The PDK used here is ASAP7 with modified .lib files: the timing, capacitance and power values were changed, while the .lef, .gds and wire RC files are unchanged. All results below are for the modified .lib, and differ from what the original PDK gives.

`src/rtl/div_unit.sv`:
```
// rtl/div_unit.sv - iterative restoring divider for RISC-V DIV/DIVU/REM/REMU
//
// add_sub : W-bit adder/subtractor (sum = a + b, or a - b when sub=1)
// div_unit: one quotient bit per cycle, fixed N+2 cycle latency from accept
//   clk, reset            rising-edge clock, synchronous active-high reset
//   start, is_signed      request (taken only when idle), signed-mode select
//   dividend, divisor     operands, captured on accept
//   flush                 abandon the operation in flight without a result
//   busy                  operation in flight (RUN or FINISH)
//   valid                 one-cycle result strobe
//   quotient, remainder   registered results, held until the next valid

module add_sub #(
    parameter int W = 8
) (
    input  logic [W-1:0] a,
    input  logic [W-1:0] b,
    input  logic         sub,
    output logic [W-1:0] sum
);
    logic [W-1:0] b_eff;

    always_comb begin
        b_eff = sub ? ~b : b;
        sum   = a + b_eff + {{(W-1){1'b0}}, sub};
    end
endmodule

module div_unit #(
    parameter int N = 32
) (
    input  logic         clk,
    input  logic         reset,
    input  logic         start,
    input  logic         is_signed,
    input  logic [N-1:0] dividend,
    input  logic [N-1:0] divisor,
    input  logic         flush,
    output logic         busy,
    output logic         valid,
    output logic [N-1:0] quotient,
    output logic [N-1:0] remainder
);
    localparam int CW = $clog2(N);

    typedef enum logic [1:0] {
        S_IDLE,
        S_RUN,
        S_FINISH
    } state_t;

    state_t        state_q, state_d;
    logic [CW-1:0] cnt_q, cnt_d;
    logic [N-1:0]  rem_q, rem_d;
    logic [N-1:0]  quo_q, quo_d;        // dividend bits shift out, quotient bits shift in
    logic [N-1:0]  dvs_q, dvs_d;
    logic [N-1:0]  orig_q, orig_d;      // raw dividend, returned as remainder on divide-by-zero
    logic          dvd_neg_q, dvd_neg_d;
    logic          dvs_neg_q, dvs_neg_d;
    logic [N-1:0]  quotient_q, quotient_d;
    logic [N-1:0]  remainder_q, remainder_d;
    logic          valid_q, valid_d;

    logic [N:0]    rem_shift;
    logic [N:0]    trial;
    logic          borrow;
    logic          a_neg, b_neg;
    logic [N-1:0]  a_abs, b_abs;

    assign rem_shift = {rem_q, quo_q[N-1]};

    add_sub #(.W(N + 1)) u_trial (
        .a   (rem_shift),
        .b   ({1'b0, dvs_q}),
        .sub (1'b1),
        .sum (trial)
    );

    // rem_shift < 2*divisor, so a non-negative difference is below 2^N and a
    // negative one wraps to at least 2^N: the top bit alone marks the borrow.
    assign borrow = trial[N];

    assign busy      = (state_q != S_IDLE);
    assign valid     = valid_q;
    assign quotient  = quotient_q;
    assign remainder = remainder_q;

    always_comb begin
        a_neg = is_signed & dividend[N-1];
        b_neg = is_signed & divisor[N-1];
        a_abs = a_neg ? (~dividend + 1'b1) : dividend;
        b_abs = b_neg ? (~divisor + 1'b1) : divisor;
    end

    always_comb begin
        state_d     = state_q;
        cnt_d       = cnt_q;
        rem_d       = rem_q;
        quo_d       = quo_q;
        dvs_d       = dvs_q;
        orig_d      = orig_q;
        dvd_neg_d   = dvd_neg_q;
        dvs_neg_d   = dvs_neg_q;
        quotient_d  = quotient_q;
        remainder_d = remainder_q;
        valid_d     = 1'b0;

        case (state_q)
            S_IDLE: begin
                if (start && !flush) begin
                    dvd_neg_d = a_neg;
                    dvs_neg_d = b_neg;
                    quo_d     = a_abs;
                    dvs_d     = b_abs;
                    orig_d    = dividend;
                    rem_d     = '0;
                    cnt_d     = CW'(N - 1);
                    state_d   = S_RUN;
                end
            end
            S_RUN: begin
                if (flush) begin
                    state_d = S_IDLE;
                end else begin
                    rem_d = borrow ? rem_shift[N-1:0] : trial[N-1:0];
                    quo_d = {quo_q[N-2:0], ~borrow};
                    if (cnt_q == '0) begin
                        state_d = S_FINISH;
                    end else begin
                        cnt_d = cnt_q - 1'b1;
                    end
                end
            end
            S_FINISH: begin
                state_d = S_IDLE;
                if (!flush) begin
                    valid_d = 1'b1;
                    if (dvs_q == '0) begin
                        quotient_d  = '1;
                        remainder_d = orig_q;
                    end else begin
                        quotient_d  = (dvd_neg_q ^ dvs_neg_q) ? (~quo_q + 1'b1) : quo_q;
                        remainder_d = dvd_neg_q ? (~rem_q + 1'b1) : rem_q;
                    end
                end
            end
            default: begin
                state_d = S_IDLE;
            end
        endcase
    end

    always_ff @(posedge clk) begin
        if (reset) begin
            state_q     <= S_IDLE;
            cnt_q       <= '0;
            rem_q       <= '0;
            quo_q       <= '0;
            dvs_q       <= '0;
            orig_q      <= '0;
            dvd_neg_q   <= 1'b0;
            dvs_neg_q   <= 1'b0;
            quotient_q  <= '0;
            remainder_q <= '0;
            valid_q     <= 1'b0;
        end else begin
            state_q     <= state_d;
            cnt_q       <= cnt_d;
            rem_q       <= rem_d;
            quo_q       <= quo_d;
            dvs_q       <= dvs_d;
            orig_q      <= orig_d;
            dvd_neg_q   <= dvd_neg_d;
            dvs_neg_q   <= dvs_neg_d;
            quotient_q  <= quotient_d;
            remainder_q <= remainder_d;
            valid_q     <= valid_d;
        end
    end
endmodule

```
`config.mk`:
```
export PLATFORM = asap7
export DESIGN_NAME = div_unit
export DESIGN_NICKNAME = d
export VERILOG_FILES = /design/src/rtl/div_unit.sv
export SDC_FILE = /design/constraint.sdc
export NUM_CORES = 1
export LEC_CHECK = 0
export BC_NLDM_LIB_FILES = /design/modified/asap7sc7p5t_AO_RVT_FF_nldm_211120.lib /design/modified/asap7sc7p5t_INVBUF_RVT_FF_nldm_220122.lib /design/modified/asap7sc7p5t_OA_RVT_FF_nldm_211120.lib /design/modified/asap7sc7p5t_SIMPLE_RVT_FF_nldm_211120.lib /design/modified/asap7sc7p5t_SEQ_RVT_FF_nldm_220123.lib
export BUFFER_PORTS_ARGS = -buffer_cell BUFx4_ASAP7_75t_R
export CORE_MARGIN = 1
export CORE_UTILIZATION = 67
export CORNER = BC
export CTS_BUF_LIST = BUFx8_ASAP7_75t_R
export DETAILED_ROUTE_END_ITERATION = 10
export HOLD_SLACK_MARGIN = 12.0
export PLACE_DENSITY = 0.93
export SYNTH_ARGS = -nofsm -noshare
export SYNTH_HDL_FRONTEND = slang
export SYNTH_SLANG_ARGS = --single-unit
```
`constraint.sdc`:
```
# times in ps, capacitances in fF
create_clock -name clk -period 1117 [get_ports clk]
set_clock_uncertainty 20 [all_clocks]
set_input_delay 111.7 -clock clk [delete_from_list [all_inputs] [get_ports clk]]
set_output_delay 111.7 -clock clk [all_outputs]
set_load 5 [all_outputs]
```
`asap7_excerpts/config.mk`:
```
# Excerpt of asap7/config.mk
# A value set with ?= is a default, which the design's own settings replace.
export DONT_USE_CELLS          = *x1p*_ASAP7* *xp*_ASAP7*
export DONT_USE_CELLS          += SDF* ICG*
export PLACE_DENSITY ?= 0.60
export MIN_ROUTING_LAYER       ?= M2
export MIN_CLK_ROUTING_LAYER   ?= M4
export MAX_ROUTING_LAYER       ?= M7
```
`asap7_excerpts/tech.lef`:
```
# Excerpt of asap7/lef/asap7_tech_1x_201209.lef
LAYER M2
  TYPE ROUTING ;
  DIRECTION HORIZONTAL ;
  WIDTH 0.018 ;
  PITCH 0.045 0.036 ;
END M2
LAYER M3
  TYPE ROUTING ;
  DIRECTION VERTICAL ;
  PITCH 0.036 ;
  WIDTH 0.018 ;
END M3
LAYER M4
  TYPE ROUTING ;
  DIRECTION HORIZONTAL ;
  PITCH 0.048 ;
  WIDTH 0.024 ;
END M4
LAYER M5
  TYPE ROUTING ;
  DIRECTION VERTICAL ;
  PITCH 0.048 ;
  WIDTH 0.024 ;
END M5
LAYER M6
  TYPE ROUTING ;
  DIRECTION HORIZONTAL ;
  PITCH 0.064 ;
  WIDTH 0.032 ;
END M6
LAYER M7
  TYPE ROUTING ;
  DIRECTION VERTICAL ;
  PITCH 0.064 ;
  WIDTH 0.032 ;
  TYPE ROUTING ;
  DIRECTION VERTICAL ;
END M7
# Excerpt of asap7/lef/asap7sc7p5t_28_R_1x_220121a.lef
SITE asap7sc7p5t
  CLASS CORE ;
  SIZE 0.054 BY 0.270 ;
END asap7sc7p5t
```
`asap7_excerpts/setRC.tcl`:
```
# Excerpt of asap7/setRC.tcl
# Resistance in kohm and capacitance in fF, per um of wire. Final timing uses extracted values instead.
set_layer_rc -layer M2 -resistance 4.62311E-02 -capacitance 1.84542E-01
set_layer_rc -layer M3 -resistance 3.63251E-02 -capacitance 1.53955E-01
set_layer_rc -layer M4 -resistance 2.03083E-02 -capacitance 1.89434E-01
set_layer_rc -layer M5 -resistance 1.93005E-02 -capacitance 1.71593E-01
set_layer_rc -layer M6 -resistance 1.18619E-02 -capacitance 1.76146E-01
set_layer_rc -layer M7 -resistance 1.25311E-02 -capacitance 1.47030E-01
set_wire_rc -signal -resistance 3.23151E-02 -capacitance 1.73323E-01
set_wire_rc -clock -resistance 5.13971E-02 -capacitance 1.44549E-01
```
`asap7_excerpts/modified/cells.lib`:
```
/* modified .lib (not the original values) */
/* An excerpt, not the whole library; the values are the modified ones that the flow read. It holds,
   for a selection of cell families, the type with the most instances after synthesis of run 1. Some
   cells of the worst setup path after layout of run 1 are included. Some of that path's arcs have
   their delay table, with only the index points near the path's slews and loads. Of an arc's
   conditions, only those that set its delay on the path are kept. The other tables are samples, cut
   to their first index points. All files have the units and conditions of the first. Other cells,
   attributes and tables are omitted. */
/* /design/modified/asap7sc7p5t_AO_RVT_FF_nldm_211120.lib (modified) */
library (asap7sc7p5t_AO_RVT_FF_nldm_211120) {
  delay_model : table_lookup;
  capacitive_load_unit (1,ff);
  leakage_power_unit : "1pW";
  time_unit : "1ps";
  voltage_unit : "1V";
  nom_voltage : 0.77;
  lu_table_template (delay_template_7x7_x1) {
    variable_1 : input_net_transition;
    variable_2 : total_output_net_capacitance;
  }
  cell (AO21x1_ASAP7_75t_R) {
    area : 0.08748;
    leakage_power () {
      value : 43.468;
    }
    pin (Y) {
      direction : output;
      function : "(A1 * A2) + (B)";
      timing () {
        related_pin : "A1";
        timing_sense : positive_unate;
        timing_type : combinational;
        cell_rise (delay_template_7x7_x1) {
          index_1 ("5, 10");
          index_2 ("0.72, 1.44, 2.88");
          values ( \
            "13.6591, 16.1789, 20.6923", \
            "14.6317, 17.1556, 21.663" \
          );
        }
      }
    }
    pin (A1) {
      direction : input;
      capacitance : 0.483606;
    }
    pin (A2) {
      direction : input;
      capacitance : 0.494655;
    }
    pin (B) {
      direction : input;
      capacitance : 0.494881;
    }
  }
}
/* /design/modified/asap7sc7p5t_INVBUF_RVT_FF_nldm_220122.lib (modified) */
library (asap7sc7p5t_INVBUF_RVT_FF_nldm_211120) {
  lu_table_template (delay_template_7x7_x1) {
    variable_1 : input_net_transition;
    variable_2 : total_output_net_capacitance;
  }
  cell (BUFx2_ASAP7_75t_R) {
    area : 0.0729;
    leakage_power () {
      value : 58.2757;
    }
    pin (Y) {
      direction : output;
      function : "A";
    }
    pin (A) {
      direction : input;
      capacitance : 0.646287;
    }
  }
  cell (BUFx3_ASAP7_75t_R) {
    area : 0.08748;
    pin (Y) {
      direction : output;
      function : "A";
      timing () {
        related_pin : "A";
        timing_sense : positive_unate;
        timing_type : combinational;
        cell_rise (delay_template_7x7_x1) {
          index_1 ("40, 80");
          index_2 ("23.04, 46.08");
          values ( \
            "61.471, 93.1159", \
            "69.051, 100.703" \
          );
        }
      }
    }
    pin (A) {
      direction : input;
      capacitance : 0.776735;
    }
  }
  cell (INVx1_ASAP7_75t_R) {
    area : 0.04374;
    leakage_power () {
      value : 14.3511;
    }
    pin (Y) {
      direction : output;
      function : "!A";
      timing () {
        related_pin : "A";
        timing_sense : negative_unate;
        timing_type : combinational;
        cell_fall (delay_template_7x7_x1) {
          index_1 ("40, 80");
          index_2 ("2.88, 5.76");
          values ( \
            "21.6854, 31.6099", \
            "27.8644, 41.3272" \
          );
        }
      }
    }
    pin (A) {
      direction : input;
      capacitance : 0.50595;
    }
  }
}
/* /design/modified/asap7sc7p5t_OA_RVT_FF_nldm_211120.lib (modified) */
library (asap7sc7p5t_OA_RVT_FF_nldm_211120) {
  lu_table_template (delay_template_7x7_x1) {
    variable_1 : input_net_transition;
    variable_2 : total_output_net_capacitance;
  }
  power_lut_template (power_template_7x7_x1) {
    variable_1 : input_transition_time;
    variable_2 : total_output_net_capacitance;
  }
  cell (OA211x2_ASAP7_75t_R) {
    area : 0.11664;
    leakage_power () {
      value : 72.5142;
    }
    pin (Y) {
      direction : output;
      function : "(A1 * B * C) + (A2 * B * C)";
      internal_power () {
        related_pin : "C";
        when : "(!A1 * A2 * B)";
        rise_power (power_template_7x7_x1) {
          index_1 ("5, 10, 20");
          index_2 ("1.44, 2.88");
          values ( \
            "0.14996, 0.15388", \
            "0.148569, 0.152357", \
            "0.146843, 0.150043" \
          );
        }
      }
    }
    pin (A1) {
      direction : input;
      capacitance : 0.600694;
    }
    pin (A2) {
      direction : input;
      capacitance : 0.633165;
    }
    pin (B) {
      direction : input;
      capacitance : 0.485089;
    }
    pin (C) {
      direction : input;
      capacitance : 0.49646;
    }
  }
  cell (OA21x2_ASAP7_75t_R) {
    area : 0.10206;
    pin (Y) {
      direction : output;
      function : "(A1 * B) + (A2 * B)";
      timing () {
        related_pin : "A1";
        timing_sense : positive_unate;
        timing_type : combinational;
        cell_fall (delay_template_7x7_x1) {
          index_1 ("20, 40");
          index_2 ("1.44, 2.88");
          values ( \
            "35.4457, 39.7731", \
            "41.5291, 45.997" \
          );
        }
      }
    }
    pin (A1) {
      direction : input;
      capacitance : 0.686376;
    }
    pin (A2) {
      direction : input;
      capacitance : 0.719824;
    }
    pin (B) {
      direction : input;
      capacitance : 0.706316;
    }
  }
}
/* /design/modified/asap7sc7p5t_SIMPLE_RVT_FF_nldm_211120.lib (modified) */
library (asap7sc7p5t_SIMPLE_RVT_FF_nldm_250407) {
  lu_table_template (delay_template_7x7) {
    variable_1 : input_net_transition;
    variable_2 : total_output_net_capacitance;
  }
  power_lut_template (power_template_7x7) {
    variable_1 : input_transition_time;
    variable_2 : total_output_net_capacitance;
  }
  cell (AND2x2_ASAP7_75t_R) {
    area : 0.08748;
    cell_leakage_power : 70.3699;
    leakage_power () {
      value : 70.3699;
    }
    pin (Y) {
      direction : output;
      function : "(A * B)";
    }
    pin (A) {
      direction : input;
      capacitance : 0.565527;
    }
    pin (B) {
      direction : input;
      capacitance : 0.577011;
    }
  }
  cell (AND3x1_ASAP7_75t_R) {
    area : 0.08748;
    pin (Y) {
      direction : output;
      function : "(A * B * C)";
      timing () {
        related_pin : "B";
        timing_sense : positive_unate;
        timing_type : combinational;
        cell_rise (delay_template_7x7) {
          index_1 ("20, 40");
          index_2 ("1.44, 2.88, 5.76, 11.52");
          values ( \
            "35.9489, 43.1779, 56.1362, 80.8829", \
            "40.4375, 47.8316, 61.0698, 85.8973" \
          );
        }
      }
    }
    pin (A) {
      direction : input;
      capacitance : 0.653322;
    }
    pin (B) {
      direction : input;
      capacitance : 0.612447;
    }
    pin (C) {
      direction : input;
      capacitance : 0.645417;
    }
  }
  cell (FAx1_ASAP7_75t_R) {
    area : 0.20412;
    pin (CON) {
      direction : output;
      function : "(!A * !B) + (!A * !CI) + (!B * !CI)";
      timing () {
        related_pin : "A";
        timing_sense : negative_unate;
        timing_type : combinational;
        when : "(B * !CI)";
        cell_rise (delay_template_7x7) {
          index_1 ("20, 40");
          index_2 ("1.44, 2.88, 5.76");
          values ( \
            "35.5391, 47.8683, 72.344", \
            "42.629, 55.7133, 80.2723" \
          );
        }
      }
    }
    pin (SN) {
      direction : output;
      function : "(A * B * !CI) + (A * !B * CI) + (!A * B * CI) + (!A * !B * !CI)";
    }
    pin (A) {
      direction : input;
      capacitance : 1.85938;
    }
    pin (B) {
      direction : input;
      capacitance : 2.0402;
    }
    pin (CI) {
      direction : input;
      capacitance : 1.50267;
    }
  }
  cell (MAJx2_ASAP7_75t_R) {
    area : 0.13122;
    cell_leakage_power : 68.8392;
    leakage_power () {
      value : 68.8392;
    }
    pin (Y) {
      direction : output;
      function : "(A * B) + (A * C) + (B * C)";
    }
    pin (A) {
      direction : input;
      capacitance : 0.600681;
    }
    pin (B) {
      direction : input;
      capacitance : 1.13814;
    }
    pin (C) {
      direction : input;
      capacitance : 0.980125;
    }
  }
  cell (NAND2x1_ASAP7_75t_R) {
    area : 0.08748;
    cell_leakage_power : 34.3207;
    leakage_power () {
      value : 34.3207;
    }
    pin (Y) {
      direction : output;
      function : "(!A) + (!B)";
      timing () {
        related_pin : "A";
        timing_sense : negative_unate;
        timing_type : combinational;
        cell_rise (delay_template_7x7) {
          index_1 ("10, 20, 40");
          index_2 ("1.44, 2.88");
          values ( \
            "10.9519, 14.7137", \
            "14.1033, 18.0134", \
            "18.7897, 23.8845" \
          );
        }
      }
    }
    pin (A) {
      direction : input;
      capacitance : 1.08977;
    }
    pin (B) {
      direction : input;
      capacitance : 1.09136;
    }
  }
  cell (NOR2x1_ASAP7_75t_R) {
    area : 0.08748;
    cell_leakage_power : 24.7714;
    leakage_power () {
      value : 24.7714;
    }
    pin (Y) {
      direction : output;
      function : "(!A * !B)";
      timing () {
        related_pin : "B";
        timing_sense : negative_unate;
        timing_type : combinational;
        cell_fall (delay_template_7x7) {
          index_1 ("80, 160");
          index_2 ("0.72, 1.44");
          values ( \
            "17.5667, 23.1147", \
            "22.6304, 29.9448" \
          );
        }
      }
    }
    pin (A) {
      direction : input;
      capacitance : 0.904235;
    }
    pin (B) {
      direction : input;
      capacitance : 0.916478;
    }
  }
  cell (OR2x2_ASAP7_75t_R) {
    area : 0.08748;
    pin (Y) {
      direction : output;
      function : "(A) + (B)";
      timing () {
        related_pin : "B";
        timing_sense : positive_unate;
        timing_type : combinational;
        cell_rise (delay_template_7x7) {
          index_1 ("80, 160, 320");
          index_2 ("5.76, 11.52");
          values ( \
            "40.9627, 50.5265", \
            "49.4583, 59.0823", \
            "60.364, 70.263" \
          );
        }
      }
    }
    pin (A) {
      direction : input;
      capacitance : 0.499484;
    }
    pin (B) {
      direction : input;
      capacitance : 0.497677;
    }
  }
  cell (OR3x1_ASAP7_75t_R) {
    area : 0.08748;
    cell_leakage_power : 40.0437;
    leakage_power () {
      value : 40.0437;
    }
    pin (Y) {
      direction : output;
      function : "(A) + (B) + (C)";
    }
    pin (A) {
      direction : input;
      capacitance : 0.568715;
    }
    pin (B) {
      direction : input;
      capacitance : 0.533473;
    }
    pin (C) {
      direction : input;
      capacitance : 0.562253;
    }
  }
  cell (XNOR2x2_ASAP7_75t_R) {
    area : 0.16038;
    cell_leakage_power : 78.7262;
    leakage_power () {
      value : 78.7262;
    }
    pin (Y) {
      direction : output;
      function : "(A * B) + (!A * !B)";
      timing () {
        related_pin : "A";
        timing_sense : non_unate;
        timing_type : combinational;
        cell_rise (delay_template_7x7) {
          index_1 ("5, 10, 20");
          index_2 ("1.44, 2.88");
          values ( \
            "24.8824, 27.6032", \
            "26.2688, 28.9962", \
            "28.6955, 31.4194" \
          );
        }
      }
      internal_power () {
        related_pin : "B";
        rise_power (power_template_7x7) {
          index_1 ("5, 10, 20");
          index_2 ("1.44, 2.88, 5.76");
          values ( \
            "0.999383, 1.01515, 1.02854", \
            "0.989836, 1.00466, 1.01887", \
            "0.984048, 0.999172, 1.01351" \
          );
        }
      }
    }
    pin (A) {
      direction : input;
      capacitance : 0.85497;
    }
    pin (B) {
      direction : input;
      capacitance : 0.801329;
    }
  }
}
/* /design/modified/asap7sc7p5t_SEQ_RVT_FF_nldm_220123.lib (modified) */
library (asap7sc7p5t_SEQ_RVT_FF_nldm_220123) {
  lu_table_template (delay_template_7x7) {
    variable_1 : input_net_transition;
    variable_2 : total_output_net_capacitance;
  }
  power_lut_template (passive_power_template_7x1) {
    variable_1 : input_transition_time;
  }
  cell (DFFHQNx1_ASAP7_75t_R) {
    area : 0.2916;
    leakage_power () {
      value : 113.024;
    }
    pin (QN) {
      direction : output;
      function : "IQN";
      timing () {
        related_pin : "CLK";
        timing_sense : non_unate;
        timing_type : rising_edge;
        cell_rise (delay_template_7x7) {
          index_1 ("10, 20, 40");
          index_2 ("2.88, 5.76");
          values ( \
            "54.2088, 65.4474", \
            "57.405, 68.6202", \
            "61.9683, 73.1822" \
          );
        }
      }
    }
    pin (CLK) {
      direction : input;
      capacitance : 0.50113;
      internal_power () {
        when : "(!D * !QN)";
        fall_power (passive_power_template_7x1) {
          index_1 ("5, 10");
          values ( \
            "0.47446, 0.47063" \
          );
        }
      }
    }
    pin (D) {
      direction : input;
      capacitance : 0.596496;
    }
    ff (IQN,IQNN) {
      clocked_on : "CLK";
      next_state : "!D";
    }
  }
}
```
The following results are with the modified .lib, not the original.
# Cells and area after synthesis of run 1, for the excerpt's cell types
[synth_cells_by_type] lib_cell="DFFHQNx1" n=202 area_um2=58.903
[synth_cells_by_type] lib_cell="XNOR2x2" n=157 area_um2=25.180
[synth_cells_by_type] lib_cell="INVx1" n=149 area_um2=6.517
[synth_cells_by_type] lib_cell="OA211x2" n=140 area_um2=16.330
[synth_cells_by_type] lib_cell="BUFx2" n=120 area_um2=8.748
[synth_cells_by_type] lib_cell="NAND2x1" n=113 area_um2=9.885
[synth_cells_by_type] lib_cell="AO21x1" n=89 area_um2=7.786
[synth_cells_by_type] lib_cell="OA21x2" n=87 area_um2=8.879
[synth_cells_by_type] lib_cell="AND2x2" n=78 area_um2=6.823
[synth_cells_by_type] lib_cell="OR3x1" n=74 area_um2=6.474
[synth_cells_by_type] lib_cell="AND3x1" n=65 area_um2=5.686
[synth_cells_by_type] lib_cell="OR2x2" n=38 area_um2=3.324
[synth_cells_by_type] lib_cell="NOR2x1" n=33 area_um2=2.887
[synth_cells_by_type] lib_cell="MAJx2" n=16 area_um2=2.100
[synth_cells_by_type] lib_cell="BUFx3" n=4 area_um2=0.350
[synth_cells_by_type] lib_cell="FAx1" n=1 area_um2=0.204
[synth_cells_by_type] lib_cell="types not in the excerpt (26)" n=256 area_um2=35.386
[synth_cells_by_type] lib_cell="all cells" n=1622 area_um2=205.461

# Worst setup path after layout of run 1, arc by arc
# With extracted wires. A load is pins plus wire; the timer also models wire resistance, so a delay can differ from the table's value at that load.
[layout_launch] kind="reg-to-reg" launch_clock_arrival_ps=103.8
[layout_path_arcs] lib_cell="DFFHQNx1" arc="CLK->QN" edge_in_out="rise->rise" input_wire_delay_ps=0.0 input_slew_ps=19.6 fanout=6 output_load_fF=4.45 cell_delay_ps=63.2 t_out_ps=167.0
[layout_path_arcs] lib_cell="INVx1" arc="A->Y" edge_in_out="rise->fall" input_wire_delay_ps=0.1 input_slew_ps=44.2 fanout=5 output_load_fF=4.75 cell_delay_ps=28.8 t_out_ps=195.9
[layout_path_arcs] lib_cell="FAx1" arc="A->CON" edge_in_out="fall->rise" input_wire_delay_ps=0.5 input_slew_ps=39.8 fanout=3 output_load_fF=3.14 cell_delay_ps=57.8 t_out_ps=254.1
[layout_path_arcs] lib_cell="NOR2x1" arc="B->Y" edge_in_out="rise->fall" input_wire_delay_ps=0.2 input_slew_ps=90.0 fanout=1 output_load_fF=1.18 cell_delay_ps=21.8 t_out_ps=276.1
[layout_path_arcs] lib_cell="MAJx2" arc="C->Y" edge_in_out="fall->fall" input_wire_delay_ps=0.1 input_slew_ps=27.1 fanout=3 output_load_fF=2.62 cell_delay_ps=43.8 t_out_ps=320.0
[layout_path_arcs] lib_cell="OA21x2" arc="A2->Y" edge_in_out="fall->fall" input_wire_delay_ps=0.3 input_slew_ps=20.8 fanout=3 output_load_fF=2.93 cell_delay_ps=41.9 t_out_ps=362.3
[layout_path_arcs] lib_cell="OA21x2" arc="A1->Y" edge_in_out="fall->fall" input_wire_delay_ps=0.1 input_slew_ps=21.2 fanout=1 output_load_fF=0.68 cell_delay_ps=33.5 t_out_ps=395.9
[layout_path_arcs] lib_cell="OR3x1" arc="B->Y" edge_in_out="fall->fall" input_wire_delay_ps=0.0 input_slew_ps=11.1 fanout=5 output_load_fF=5.20 cell_delay_ps=40.0 t_out_ps=435.9
[layout_path_arcs] lib_cell="NAND2x1" arc="A->Y" edge_in_out="fall->rise" input_wire_delay_ps=1.2 input_slew_ps=39.0 fanout=2 output_load_fF=1.73 cell_delay_ps=19.5 t_out_ps=456.7
[layout_path_arcs] lib_cell="AND3x1" arc="B->Y" edge_in_out="rise->rise" input_wire_delay_ps=0.1 input_slew_ps=21.4 fanout=5 output_load_fF=3.61 cell_delay_ps=46.7 t_out_ps=503.5
[layout_path_arcs] lib_cell="BUFx3" arc="A->Y" edge_in_out="rise->rise" input_wire_delay_ps=0.1 input_slew_ps=42.9 fanout=26 output_load_fF=26.42 cell_delay_ps=64.1 t_out_ps=567.8
[layout_path_arcs] lib_cell="OR2x2" arc="B->Y" edge_in_out="rise->rise" input_wire_delay_ps=4.1 input_slew_ps=93.4 fanout=6 output_load_fF=7.19 cell_delay_ps=44.3 t_out_ps=616.2
[layout_path_arcs] lib_cell="OA21x2" arc="A2->Y" edge_in_out="rise->rise" input_wire_delay_ps=0.5 input_slew_ps=32.7 fanout=1 output_load_fF=0.70 cell_delay_ps=35.6 t_out_ps=652.4
[layout_path_arcs] lib_cell="OA21x2" arc="A1->Y" edge_in_out="rise->rise" input_wire_delay_ps=0.0 input_slew_ps=14.3 fanout=1 output_load_fF=0.70 cell_delay_ps=30.0 t_out_ps=682.5
[layout_path_end] arrival_time_ps=682.5 t_required_ps=1185.4 slack_ps=502.9

The following results are with the modified .lib, not the original.
==> run metrics, run 1 <==
cell taking the most area after synthesis DFFHQNx1; share of post-route cells with drive strength above 1 0.442; DIE HEIGHT between 15 and 20 um; share of the clock period used by the worst path 0.550; HP Class input pin to register; H-tree depth 1; Top FF cell, synth DFFHQNx1; Pwr Total ~0.55 mW; CTS clk-pin slew, worst paths 20 ps; power per cell area approximately 2500 nW/um^2; Clock Latency Late Sink roughly 110 ps; crit-path max FO 26; # setup viols final 0; DRC Markers 0; largest net degree at the start of global routing 86; Worst Tran Pin Value around 300 ps; Startpoint Class register; fin. max-slew vios 0; fmax 1.63 GHz; fin cells 1806; nets around 1700; Post-CTS Hold Fix Bufs 0; WL final around 4.4 mm; first-pass GRT wire length roughly 7 mm; Detail Route Antenna Nets 0; global route total overflow 0; Post-Syn Area per Cell ~0.13 sq um; crit path time final 614 ps; Die Wd between 15 and 20 um; Initial DRC Count 470; Yosys cell types 42; placed cell count between 1500 and 2000; postcts setup bufs 0; Critical Path RT roughly 1200 ps; Post-synth ARST share 0; core footprint between 300 and 400 sq um; Mapped Cells roughly 1600; GPL Wtd Cong roughly 0.6; final hold vios 0; n_diodes 0; Post-synth top cells DFFHQNx1, XNOR2x2, INVx1; Max-cap violations 0; FF+latch count, synth roughly 200; Post-Route Setup TNS 0 ps; Longest Clk Path Bufs 3; status complete, no violations; Placed Area approximately 210 sq um; CTS Buf Count 22; num rows 64; RSZ-0062 raised after global routing false; io pins between 100 and 150; Pleak 99.4 nW; vias in the first global route approximately 14000; count leader, synth DFFHQNx1; final setup margin 503 ps; Synth top area share 0.287; post-route cell area approximately 220 sq um; TritonCTS clock tree built; Post-Synthesis Net Count roughly 1700; Crit Path Category register to register; Hold WS ~24 ps; Util after Layout 0.728; Initial Utilization 0.682; DR pass1 iterations 5; CTS Sinks 202; Total GRT Usage 0.134; DR vias/cell around 8.5; post-CTS sizing 0; via count 15300; synthesis-to-layout area growth 6.86%; Root Buffer BUFx8; Area contributors post-synth DFFHQNx1, XNOR2x2, OA211x2; Synthesis Warnings 1; Peak supply drop approximately 0.98 mV; die outline area approximately 380 sq um; pre-CTS WS 502 ps; CP Capture Type register; routed len/inst 2.41 um; Post-Syn Area 205 sq um; post-synthesis sequential area ratio 0.287; Relative slew margins 0.0785; data arrival time of the worst path approximately 700 ps; port bufs roughly 130; DP Wirelength 3.15 mm
[report_power, final]
part | total, mW | switching (mW) | internal (mW) | leakage, nW
Clock | 0.195 | 0.103 | 0.0921 | 2.60
Combinational | 0.153 | 0.0718 | 0.0809 | 72.0
Sequential | 0.203 | 0.0162 | 0.187 | 24.8
Total | 0.551 | 0.191 | 0.360 | 99.4
[flip-flops by register name, summed over array words and instances (netlist names), 2 cells and up]
name and flops:
dvs_q 32, orig_q 32, quo_q 32, quotient 32, rem_q 32, remainder 32, cnt_q 5, state_q 2
[cells in the final DEF, fill, tap and decap left out, types with 7 or more instances in the layout]
cell	synthesis	layout
INVx3	0	7
OAI21x1	19	19
OA21x2	87	87
AND2x2	78	78
INVx1	149	153
AO221x1	32	32
AO22x1	8	8
AOI211x1	41	41
NOR2x1	33	33
BUFx8	0	22
MAJx2	16	16
OR2x2	38	38
XNOR2x2	157	157
AND5x1	7	7
AOI21x1	22	22
OR3x1	74	74
AND3x1	65	65
DFFHQNx1	202	202
AO32x1	31	31
XOR2x2	33	33
NAND2x1	113	113
OA211x2	140	140
AO21x1	89	89
BUFx3	4	7
OR4x1	15	14
AND4x1	23	23
BUFx4	0	134
[critical path, stage by stage, from the launching register on]
cell and delay (ps):
DFFHQNx1 63, INVx1 29, FAx1 58, NOR2x1 22, MAJx2 44, OA21x2 42, OA21x2 34, OR3x1 40
NAND2x1 20, AND3x1 47, BUFx3 64, OR2x2 44, OA21x2 36, OA21x2 30
[routing by layer]
layer / wire, um / vias to the layer above / track usage
M4: 590 / 107 / 0.0302
M2: 1520 / 8272 / 0.318
M7: 0 / - / 0
M5: 100 / 0 / 0.0238
M6: 0 / 0 / 0
M1: - / 5771 / -
M3: 2150 / 1118 / 0.278
[path summary, 6_finish.rpt]
kind | startpoint | end | slack [ps] | depth (start not counted)
worst min-delay path | divisor[20] | dvs_q[20] | 24 | 3
worst max-delay path | rem_q[0] | quo_q[0] | 503 | 13
worst max register to register | rem_q[0] | quo_q[0] | 503 | 13
worst min register to register | remainder[0] | remainder[0] | 27 | 1
[kinds of logic (layout without fill, tap and decap cells)]
kind of cell    count (synthesis)  in the layout  share of synthesized area
fa+ha+maj                      17             17                     0.0112
flops                         202            202                      0.287
buf+inv                       274            330                     0.0767
compound gates                485            485                      0.278
xor+xnor                      191            191                      0.149
simple gates                  453            453                      0.198
[cell type report]
cell class                 count  area [sq um]
clock buffer                  22          3.85
clock inverter                17          1.21
fill                        1429          81.8
inverter                     149          6.53
multi-input combinational   1146           131
sequential                   202          58.9
tap                          128          3.73
timing repair buffer         142          14.5
(Power assumes the default switching activity.)
==> inputs of run 2 (changes only) <==
--- a/config.mk
+++ b/config.mk
@@ -8,12 +8,12 @@
 export BC_NLDM_LIB_FILES = /design/modified/asap7sc7p5t_AO_RVT_FF_nldm_211120.lib /design/modified/asap7sc7p5t_INVBUF_RVT_FF_nldm_220122.lib /design/modified/asap7sc7p5t_OA_RVT_FF_nldm_211120.lib /design/modified/asap7sc7p5t_SIMPLE_RVT_FF_nldm_211120.lib /design/modified/asap7sc7p5t_SEQ_RVT_FF_nldm_220123.lib
 export BUFFER_PORTS_ARGS = -buffer_cell BUFx4_ASAP7_75t_R
 export CORE_MARGIN = 1
-export CORE_UTILIZATION = 67
+export CORE_UTILIZATION = 56
 export CORNER = BC
 export CTS_BUF_LIST = BUFx8_ASAP7_75t_R
 export DETAILED_ROUTE_END_ITERATION = 10
 export HOLD_SLACK_MARGIN = 12.0
-export PLACE_DENSITY = 0.93
+export PLACE_DENSITY = 0.83
 export SYNTH_ARGS = -nofsm -noshare
 export SYNTH_HDL_FRONTEND = slang
 export SYNTH_SLANG_ARGS = --single-unit
==> constraint.sdc (replaced) <==
# times in ps, capacitances in fF
create_clock -name clk -period 562 [get_ports clk]
set_clock_uncertainty 20 [all_clocks]
set_input_delay 56.2 -clock clk [delete_from_list [all_inputs] [get_ports clk]]
set_output_delay 56.2 -clock clk [all_outputs]
set_load 5 [all_outputs]
The following results are with the modified .lib, not the original.
==> run metrics, run 2 (synthesis gave the netlist of run 1 again) <==
status complete, no violations; Worst Hold Path Cells 5; share of post-route cells with drive strength above 1 0.482; crit-path max FO 24; H-tree depth 1; DR vias/cell a little over 8; n_diodes 0; Reg-to-Reg Start dvs_q[0]; crit path time final 547 ps; largest net degree at the start of global routing between 90 and 100; DRC Markers 0; die outline area 447 sq um; M3 WL approximately 2.3 mm; power per cell area between 4000 and 5000 nW/um^2; io pins between 100 and 150; # setup viols final 0; most frequent CP cell OA21x2; most frequent cells in the layout DFFHQNx1, XNOR2x2, INVx1, OA211x2, BUFx4; routed len/inst about 2.4 um; pre-CTS WS 25.0 ps; post-route cell area 229 sq um; RSZ-0062 raised after global routing false; port bufs 134; final hold vios 0; Crit Path Category register to register; TritonCTS clock tree built; DR pass1 iterations 4; vias in the first global route 14200; Total GRT Usage 0.119; Psw 0.378 mW; CTS clk-pin slew, worst paths around 20 ps; GPL Wtd Cong roughly 0.6; Max-cap violations 0; first-pass GRT wire length between 7 and 8 mm; post-CTS sizing 0; worst path cell trace INVx1, NAND2x1, FAx1, NOR2x1, MAJx2, OA21x2, OA21x2, OR3x1, NAND2x1, AOI21x1, BUFx3, OA21x2, XNOR2x2, AO32x1; DIE HEIGHT ~21 um; data arrival time of the worst path between 600 and 700 ps; num rows 70; HP Class input pin to register; sw frac 0.341; Initial DRC Count 408; Detail Route Antenna Nets 0; global route total overflow 0; Critical Path RT between 600 and 700 ps; CP Depth 14; Pwr Total between 1 and 1.5 mW; delay-heaviest family, CP compound AO/OA/AOI/OAI gates; core footprint between 300 and 400 sq um; critical path startpoint dvs_q[0]; Int Power 0.732 mW; Die Wd 21.2 um; r2r worst-path depth 14; Pleak 104 nW; CP Capture Type register; most common cell after layout, fill and taps aside DFFHQNx1; wire length on M2 approximately 1.7 mm; Longest Clk Path Bufs 3; Clock Latency Late Sink slightly above 100 ps; Relative slew margins 0.105; fmax about 1.8 GHz; min-delay src divisor[4]; share of the clock period used by the worst path 0.974; WL final between 4 and 5 mm; Initial Utilization 0.569; share of power burned in registers 0.362; DP Wirelength 3.30 mm; via count approximately 16000; fin cells just under 2000; Placed Area 216 sq um; placed cell count approximately 1800; CTS Buf Count 22; synthesis-to-layout area growth 11.4%; Worst Path Buf+Inv 2; slowest stage delay, CP about 57 ps; CP max stage cell BUFx3; Peak supply drop between 1.5 and 2 mV; Post-Route Setup TNS 0 ps; combinational power share 0.291; M4 routed WL about 550 um; CTS Sinks between 200 and 250; nets 1856; Worst Tran Pin Value 286 ps; fin. max-slew vios 0; Startpoint Class register; Root Buffer BUFx8; final setup margin ~15 ps; clock share of power 0.347
-- run 2: cell types whose count changed in the layout (fill, tap and decap cells not counted), moves of 2 or more --
cell,before,now
BUFx2,0,112
BUFx3,7,17
BUFx6f,0,2
INVx1,153,150
INVx2,3,9
INVx3,7,3
-- run 2: power groups by stage --
stage / combinational, mW / clock [mW] / sequential (mW)
floorplan: 0.254 / 0 / 0.409
global placement: 0.298 / 0 / 0.415
detailed placement: 0.301 / 0 / 0.415
CTS: 0.320 / 0.387 / 0.402
global route: 0.336 / 0.404 / 0.404
finish: 0.324 / 0.385 / 0.402
-- run 2: worst min-delay path, cell delays in order --
cell and delay [ps]:
BUFx4 23, INVx1 8, AOI21x1 7, OR3x1 13, OA211x2 28
-- run 2: stage by stage --
| step | hold WS, ps | util |
|---|---|---|
| detailed placement | 26.7 | 0.597 |
| CTS | 12.0 | 0.633 |
| global placement | 26.7 | 0.597 |
| floorplan | 25.1 | - |
| global route | 13.7 | 0.634 |
| finish | 17.1 | 0.634 |
-- run 2: routing by layer --
metal  global-route usage  vias up  part of all wire
M7                      0        -                 0
M6                      0        0                 0
M5                 0.0228        0             0.028
M4                 0.0251      111              0.12
M3                  0.246     1034              0.49
M2                  0.284     8612              0.36
M1                      -     6017                 -
-- run 2: cell type report --
cell class | instances | area [sq um]
Fill cell | 1751 | 132
Multi-Input combinational cell | 1146 | 131
Sequential cell | 202 | 58.9
Timing Repair Buffer | 265 | 23.6
Inverter | 149 | 6.53
Tap cell | 140 | 4.08
Clock buffer | 23 | 4.02
Clock inverter | 15 | 0.962
-- run 2: timing repair --
action                    4_1_cts  5_1_grt
hold buffers                  111        1
hold endpoints to repair      108        1
setup buffers                   0        0
-- run 2: path summary, 6_finish.rpt --
| check | endpoint | slack [ps] |
|---|---|---|
| hold / removal | dvs_q[4] | 17 |
| setup reg to reg | rem_q[2] | 15 |
| hold reg to reg | remainder[25] | 27 |
| setup / recovery | rem_q[2] | 15 |
==> inputs of run 3 (changes only) <==
--- a/config.mk
+++ b/config.mk
@@ -14,6 +14,8 @@
 export DETAILED_ROUTE_END_ITERATION = 10
 export HOLD_SLACK_MARGIN = 12.0
 export PLACE_DENSITY = 0.83
+export SETUP_SLACK_MARGIN = 40.0
+export SLEW_MARGIN = 20
 export SYNTH_ARGS = -nofsm -noshare
 export SYNTH_HDL_FRONTEND = slang
 export SYNTH_SLANG_ARGS = --single-unit
The following results are with the modified .lib, not the original.
==> run metrics, run 3 (synthesis gave the netlist of run 1 again) <==
status complete, no violations; Detail Route Antenna Nets 0; nets ~1900; vias in the first global route approximately 14000; Relative slew margins 0.125; most frequent cells in the layout DFFHQNx1, XNOR2x2, INVx1, OA211x2, BUFx4; Hold WS roughly 16 ps; # setup viols final 0; GPL Wtd Cong between 0.5 and 0.6; pre-CTS WS about 8.2 ps; Pwr Total between 1 and 1.5 mW; DR pass1 iterations 4; first-pass GRT wire length between 7 and 8 mm; CP Capture Type register; Crit Path Category register to register; global route total overflow 0; Worst Tran Pin Value approximately 280 ps; Total GRT Usage 0.119; most common cell after layout, fill and taps aside DFFHQNx1; fmax between 1.5 and 2 GHz; TritonCTS clock tree built; RSZ-0062 raised after global routing true; core footprint 361 sq um; DR vias/cell around 8; share of the clock period used by the worst path 0.922; worst path cell trace INVx2, NAND2x1, FAx1, NOR2x1, MAJx2, OA21x2, OA21x2, OR3x2, NAND2x2, AND3x4, BUFx6f, NOR2x2, OA21x2, OAI22x1; placed cell count roughly 1800; Initial DRC Count 432; port bufs between 100 and 150; H-tree depth 1; Placed Area approximately 220 sq um; CP max stage cell DFFHQNx1; delay-heaviest family, CP simple AND/OR/NAND/NOR gates; fin. max-slew vios 0; via count roughly 16000; crit path time final 518 ps; slowest stage delay, CP 54 ps; CTS clk-pin slew, worst paths between 15 and 20 ps; final setup margin 43.6 ps; Startpoint Class register; die outline area around 450 sq um; share of post-route cells with drive strength above 1 0.486; Initial Utilization 0.569; Longest Clk Path Bufs 3; DIE HEIGHT about 21 um; Worst Path Buf+Inv 2; Pleak about 100 nW; CTS Sinks just over 200; largest net degree at the start of global routing between 100 and 150; Die Wd roughly 21 um; io pins 135; Clock Latency Late Sink just over 100 ps; post-route cell area approximately 230 sq um; Critical Path RT approximately 620 ps; synthesis-to-layout area growth 11.8%; Util after Layout 0.636; power per cell area slightly below 5000 nW/um^2; fin cells approximately 1900; fillcell total 1826; DP Wirelength 3.31 mm; routed len/inst approximately 2.4 um; num rows 70; HP Class input pin to register; CTS Buf Count 22; Post-Route Setup TNS 0 ps; Peak supply drop roughly 2.5 mV; most frequent CP cell OA21x2; DRC Markers 0; final hold vios 0; n_diodes 0; crit-path max FO 8; Root Buffer BUFx8; WL final between 4 and 5 mm; data arrival time of the worst path roughly 580 ps; Max-cap violations 0
[run 3: cell types whose count changed in the layout (fill, tap and decap cells not counted), sizes merged]
cell | before | now
INV | 164 | 161
AOI21 | 22 | 23
BUF | 288 | 289
[run 3: final cells by class]
class	count	area [sq um]	area share
clock inverters	12	0.729	0.00317
inverters	149	6.56	0.0286
repair buffers	266	24.0	0.105
flip-flops and latches	202	59.0	0.257
well taps	140	4.08	0.0178
multi-input cells	1147	131	0.571
clock buffers	23	4.02	0.0175
[run 3: layer usage]
| metal | vias up | routed length [um] | GRT usage |
|---|---|---|---|
| M5 | 0 | 106 | 0.0210 |
| M3 | 1046 | 2290 | 0.246 |
| M6 | 0 | 0 | 0 |
| M4 | 99 | 525 | 0.0224 |
| M2 | 8494 | 1690 | 0.288 |
| M7 | - | 0 | 0 |
| M1 | 6019 | - | - |
[run 3: power by group]
group / total, mW / internal (mW) / switching [mW]
combinational: 0.325 / 0.175 / 0.150
sequential: 0.403 / 0.371 / 0.0318
clock: 0.379 / 0.186 / 0.193
total: 1.11 / 0.732 / 0.374
[run 3: path summary, 6_finish.rpt]
path	start	end	slack (ps)	cells after the start
worst max-delay path	dvs_q[0]	rem_q[26]	44	14
worst min-delay path	is_signed	quo_q[31]	16	4
worst max register to register	dvs_q[0]	rem_q[26]	44	14
worst min register to register	remainder[30]	remainder[30]	27	1
[run 3: what timing repair did]
| item | in CTS | in global routing |
|---|---|---|
| pin swaps | 3 | 4 |
| endpoints found under the hold margin | 104 | 0 |
| setup buffers | 2 | 5 |
| hold buffers | 109 | 0 |
| setup endpoints to repair | 29 | 32 |
| gates cloned | 3 | 0 |
| gates resized for setup | 11 | 5 |
[run 3: worst min-delay path: stages]
cell and delay [ps]:
BUFx4 31, AO21x1 16, OA211x2 34, AOI211x1 12
